$ cat src/rtl/fpmul_iter_radix.sv
// fpmul_iter_radix: iterative fixed-point multiplier retiring K multiplier bits per cycle.
//   Latency: operands accepted in IDLE; N/K BUSY cycles later the result is held in DONE.
//   Backpressure: snd_rdy only in IDLE; result held in DONE until rcv_rdy (no overlap).
// Ports: clk/reset_n (async active-low); snd_val/snd_rdy + a, b, rnd operand handshake;
//   rcv_val/rcv_rdy + c, ovf result handshake. c = bits [N+D-1:D] of the (rounded) product.
// Build option: define FPMUL_ITER_RADIX_SAT_EN to clamp c on overflow instead of wrapping.
module fpmul_iter_radix #(
  parameter int N    = 32,
  parameter int D    = 16,
  parameter int SIGN = 1,
  parameter int K    = 4
) (
  input  logic         clk,
  input  logic         reset_n,
  input  logic         snd_val,
  output logic         snd_rdy,
  input  logic [N-1:0] a,
  input  logic [N-1:0] b,
  input  logic         rnd,
  output logic         rcv_val,
  input  logic         rcv_rdy,
  output logic [N-1:0] c,
  output logic         ovf
);
  localparam int W  = 2 * N;
  localparam int ND = N / K;
  localparam int CW = (ND > 1) ? $clog2(ND) : 1;
  localparam logic [CW-1:0] LAST_DIG = CW'(ND - 1);
  localparam int RSH = (D > 0) ? D - 1 : 0;
  localparam logic [W-1:0] RND_INC = (D > 0) ? (W'(1) << RSH) : '0;

  typedef enum logic [1:0] {IDLE, BUSY, DONE} state_t;
  state_t state_q, state_d;

  logic [W-1:0]  acc_q;
  logic [W-1:0]  a_sh_q;   // multiplicand, pre-shifted to the weight of the current digit
  logic [N-1:0]  b_sh_q;   // multiplier, current digit always in the low K bits
  logic [CW-1:0] cnt_q;
  logic          rnd_q;
  logic          last_dig;
  logic [W-1:0]  pp, acc_nxt, pr, pr_sh;
  logic [N-1:0]  c_d;
  logic          ovf_d;

  assign snd_rdy  = (state_q == IDLE);
  assign rcv_val  = (state_q == DONE);
  assign last_dig = (cnt_q == LAST_DIG);

  always_comb begin
    state_d = state_q;
    unique case (state_q)
      IDLE:    if (snd_val) state_d = BUSY;
      BUSY:    if (last_dig) state_d = DONE;
      DONE:    if (rcv_rdy) state_d = IDLE;
      default: state_d = IDLE;
    endcase
  end

  always_comb begin
    pp = a_sh_q * {{(W-K){1'b0}}, b_sh_q[K-1:0]};
    // Top digit of a signed multiplier: its MSB weighs -2^(K-1) within the digit,
    // i.e. the unsigned digit value minus 2^K.
    if (SIGN != 0 && last_dig && b_sh_q[K-1]) pp = pp - (a_sh_q << K);
    acc_nxt = acc_q + pp;
    // 2N bits hold the rounded product in both signednesses since D < N.
    pr = acc_nxt + (rnd_q ? RND_INC : '0);
    if (SIGN != 0) pr_sh = $unsigned($signed(pr) >>> D);
    else           pr_sh = pr >> D;
    c_d = pr_sh[N-1:0];
    if (SIGN != 0) ovf_d = !((&pr_sh[W-1:N-1]) | ~(|pr_sh[W-1:N-1]));
    else           ovf_d = |pr_sh[W-1:N];
`ifdef FPMUL_ITER_RADIX_SAT_EN
    if (ovf_d) begin
      if (SIGN == 0)    c_d = '1;
      else if (pr[W-1]) c_d = {1'b1, {(N-1){1'b0}}};
      else              c_d = {1'b0, {(N-1){1'b1}}};
    end
`endif
  end

  always_ff @(posedge clk or negedge reset_n) begin
    if (!reset_n) begin
      state_q <= IDLE;
      state_q <= IDLE;
      acc_q   <= '0;
      a_sh_q  <= '0;
      b_sh_q  <= '0;
      cnt_q   <= '0;
      rnd_q   <= 1'b0;
      c       <= '0;
      ovf     <= 1'b0;
    end else begin
      state_q <= state_d;
      case (state_q)
        IDLE: begin
          if (snd_val) begin
            acc_q  <= '0;
            cnt_q  <= '0;
            rnd_q  <= rnd;
            b_sh_q <= b;
            a_sh_q <= (SIGN != 0) ? {{N{a[N-1]}}, a} : {{N{1'b0}}, a};
          end
        end
        BUSY: begin
          acc_q  <= acc_nxt;
          a_sh_q <= a_sh_q << K;
          b_sh_q <= b_sh_q >> K;
          cnt_q  <= cnt_q + CW'(1);
          // Result registers load with the final digit so DONE presents it at once.
          if (last_dig) begin
            c   <= c_d;
            ovf <= ovf_d;
          end
        end
        default: ;
      endcase
    end
  end
endmodule

$ cat config.mk
export PLATFORM = ihp-sg13g2
export DESIGN_NAME = fpmul_iter_radix
export DESIGN_NICKNAME = d
export VERILOG_FILES = /design/src/rtl/fpmul_iter_radix.sv
export SDC_FILE = /design/constraint.sdc
export NUM_CORES = 1
export LEC_CHECK = 0
export BUFFER_PORTS_ARGS = -buffer_cell sg13g2_buf_2
export CORE_ASPECT_RATIO = 1.2
export CORE_UTILIZATION = 36
export DETAILED_ROUTE_END_ITERATION = 10
export GPL_TIMING_DRIVEN = 0
export MAX_ROUTING_LAYER = Metal4
export PLACE_DENSITY_LB_ADDON = 0.2
export SETUP_SLACK_MARGIN = 0.4
export SLEW_MARGIN = 20
export SYNTH_ARGS = -nofsm -noshare
export SYNTH_HDL_FRONTEND = slang
export SYNTH_SLANG_ARGS = --single-unit
$ cat constraint.sdc
create_clock -name clk -period 6.5 [get_ports clk]
set_clock_uncertainty 0.1 [all_clocks]
set_input_delay 1.3 -clock clk [delete_from_list [all_inputs] [get_ports clk]]
set_output_delay 1.3 -clock clk [all_outputs]
set_load 0.02 [all_outputs]
==> metrics.cfg <==
[status]
status = finished, violations left
violations = fanout limit, setup timing

[die]
die_h_um = 469
die_width_um = 396
start_util_pct = 36.3
io_pins = 104
die_area_um2 = 186000
n_tap_cell = 0
core-area_um2 = 156000
rows = 114

[critical_path]
ff2ff_path_depth = 91
cp-startpoint = b_sh_q[0]$_DFFE_PN0P_
crit_arrival_ps = 8890
crit_family = buffers and inverters
crit_slowest_cell = a221oi_1
r2r_start = b_sh_q[0]$_DFFE_PN0P_
rrSetupSlack_ps = -2290
max_stage_delay_ps = 350
crit_path_end_kind = flop
path_max_fanout = 8
crit_top_cell = buf_1
crit_buf_inv = 65
crit_path_start_kind = flop
worstSetupPathType = flop to flop
timing.rr.end = acc_q[34]$_DFFE_PN0P_
required_ps = 6600

[routing]
route.metal3.wl_mm = 69.0
postRouteAntennaNets = 0
vias = 36700
wl_metal2_mm = 87.6
initialDrtViolationCount = 2292
dr_wl_metal4_mm = 15.1
drc = 0
dr.pass1.iters = 5
avgRoutedWirePerCell_um = 30.2
vias_per_cell = 6.46
wl_mm = 172

[global_routing]
antenna_found_initial = 7
grt_overflow_total = 0
grt_pass1_vias = 33900
grt_max_degree = 17
grt_use_total_pct = 16.0
grt_pass1_wl_mm = 249

[timing]
hold_viol_final = 0
finalSetupViolCount = 47
rsz0062_at_grt = true
min_period_ps = 8790
worst_pin_slew_ps = 498
max_freq_mhz = 114
setup_ws_ps = -2290
fin_crit_sh_pct = 135
maxSlewViolCount = 0
relSlewSlack_pct = 80.2
drv_fanout = 1

[place]
place_hpwl_mm = 138
pre_cts_ws_ps = -3940
gp_congestion = 0.647
numPortBuffers = 103

[clocking]
cts_sinks = 199
cts_made_buffers = 49
htreeDepth = 5
cts_buffer_depth = 3
clk_latency_ps = 320
cts_hold_buf = 0
path_clk_slew_ps = 30
root_buffer = buf_16
tritoncts = built

[logic_synthesis]
synth_comb_area_leader = simple AND/OR/NAND/NOR gates
synth_compound_area_share_pct = 21.1
synth_flop_cell = dfrbpq_1
syn_area_um2 = 56400
synthCells = 4919
synth.area.mux_share_pct = 1.88
avgSynthCellArea_um2 = 11.5
yosys_warnings = 1
synth_cell_types = 42
synthSimpleGateAreaFrac_pct = 32.6
synth-seq-cells = 199
synth-xor-area-share_pct = 14.8
ys_seq_area_share_pct = 17.3
syn-num-nets = 4988

[finish]
nets = 5748
seqCellArea_um2 = 9750
layout-drive-gt1-share_pct = 11.5
multi_input_comb_area_um2 = 40000
syn_to_final_growth_pct = 16.1
nFillCells = 10200
diodes = 0

[min_path]
holdCritStartpoint = c[31]$_DFFE_PN0P_
min_path_type = flop to flop
whs_path_depth = 2
min_to = c[31]$_DFFE_PN0P_

[run]
cap_violations = 0

## metal layers
layer,part of all wire (%),track usage [%],vias to the layer above
Metal1,-,-,18200
Metal2,51,29.6,17000
Metal3,40,16.7,1511
Metal4,8.8,1.36,0
Metal5,0,-,-
## registers in the layout, indices dropped and copies added (netlist names)
signal,flops
a_sh_q,64
acc_q,64
b_sh_q,32
c,32
cnt_q,3
ovf,1
rnd_q,1
state_q,2
## worst max path at each step
stage                                 end  slack (ps)  depth (start not counted)
global route        acc_q[34]$_DFFE_PN0P_       -2950                         91
global placement          ovf$_DFFE_PN0P_       -2360                         57
detailed placement        ovf$_DFFE_PN0P_       -3940                         67
finish              acc_q[34]$_DFFE_PN0P_       -2290                         91
CTS                       ovf$_DFFE_PN0P_       -2000                         67
floorplan                 ovf$_DFFE_PN0P_        -350                         57
## layout by cell type, fill, tap and decap left out, types with 35 or more instances in the layout
cell type,count
o21ai_1,530
xnor2_1,465
buf_4,77
buf_8,67
nor2_1,303
nand2_1,750
mux2_1,51
a221oi_1,98
nor3_1,106
nand3_1,147
xor2_1,112
nor2b_1,58
buf_2,313
nand4_1,86
and2_1,167
buf_1,849
a21o_1,103
a21oi_1,259
nor4_1,45
dfrbpq_1,198
and3_1,50
inv_1,198
or3_1,35
nand2b_1,92
a22oi_1,137
a21oi_2,44
buf_16,64
or2_1,107
## stage by stage
stage | TNS [ps] | hold slack [ps] | utilization, % | cells | area (µm²)
after floorplan | -455 | 162 | - | 4919 | 56500
after global placement | -38220 | 171 | 36.9 | 5022 | 57400
after detailed placement | -134470 | 175 | 38.1 | 5277 | 59300
after CTS | -46550 | 182 | 41.6 | 5618 | 64700
after global routing | -82660 | 189 | 42.1 | 5684 | 65500
final | -51440 | 176 | 42.1 | 5684 | 65500
## synthesized netlist by cell type, types with 49 or more instances
library cell | number | area share (%)
xor2_1 | 112 | 2.9
nand3_1 | 147 | 2.4
buf_2 | 128 | 2.1
o21ai_1 | 530 | 8.5
nor4_1 | 49 | 0.95
nand2b_1 | 92 | 1.5
and3_1 | 50 | 1.1
buf_4 | 64 | 1.6
a221oi_1 | 98 | 2.5
nand2_1 | 763 | 9.8
xnor2_1 | 465 | 12
a22oi_1 | 137 | 2.6
and2_1 | 168 | 2.7
a21o_1 | 103 | 2.3
nor2_1 | 314 | 4.0
nand4_1 | 86 | 1.7
nor2b_1 | 59 | 0.95
buf_1 | 380 | 4.9
dfrbpq_1 | 199 | 17
inv_1 | 192 | 1.9
a21oi_1 | 282 | 4.5
or2_1 | 107 | 1.7
mux2_1 | 51 | 1.6
nor3_1 | 115 | 1.8
## worst register-to-register path: cells and delay by family (launching register included)
kind                   cells  stage delay (ps)
XOR/XNOR                   2              230
buffers and inverters     65             5420
AND/OR/NAND/NOR           10             1060
flip-flops                 1              170
AO/OA/AOI/OAI             14             1690
## cell families (layout without fill, tap and decap cells)
logic type      count (synthesis)  in the layout
flops                         199            199
mux                            56             56
xor+xnor                      577            577
simple gates                 2108           2108
compound gates               1172           1172
buf+inv                       807           1572
## final cells by class
cell class | instances | area share [%]
buffer | 612 | 9.23
clock buffer | 49 | 3.39
clock inverter | 7 | 0.0582
inverter | 195 | 1.64
multi-input combinational | 3913 | 61.1
sequential | 199 | 14.9
timing repair buffer | 709 | 9.67
## timing repair
item                       4_1_cts  5_1_grt
setup endpoints to repair       79       70
gates cloned                     0        0
setup buffers                  285       66
pin swaps                      106      101
gates resized for setup        165       85
Power is left out: the tool's default activity adds up to more than one toggle a clock period on the data nets, which glitch-free logic cannot reach.
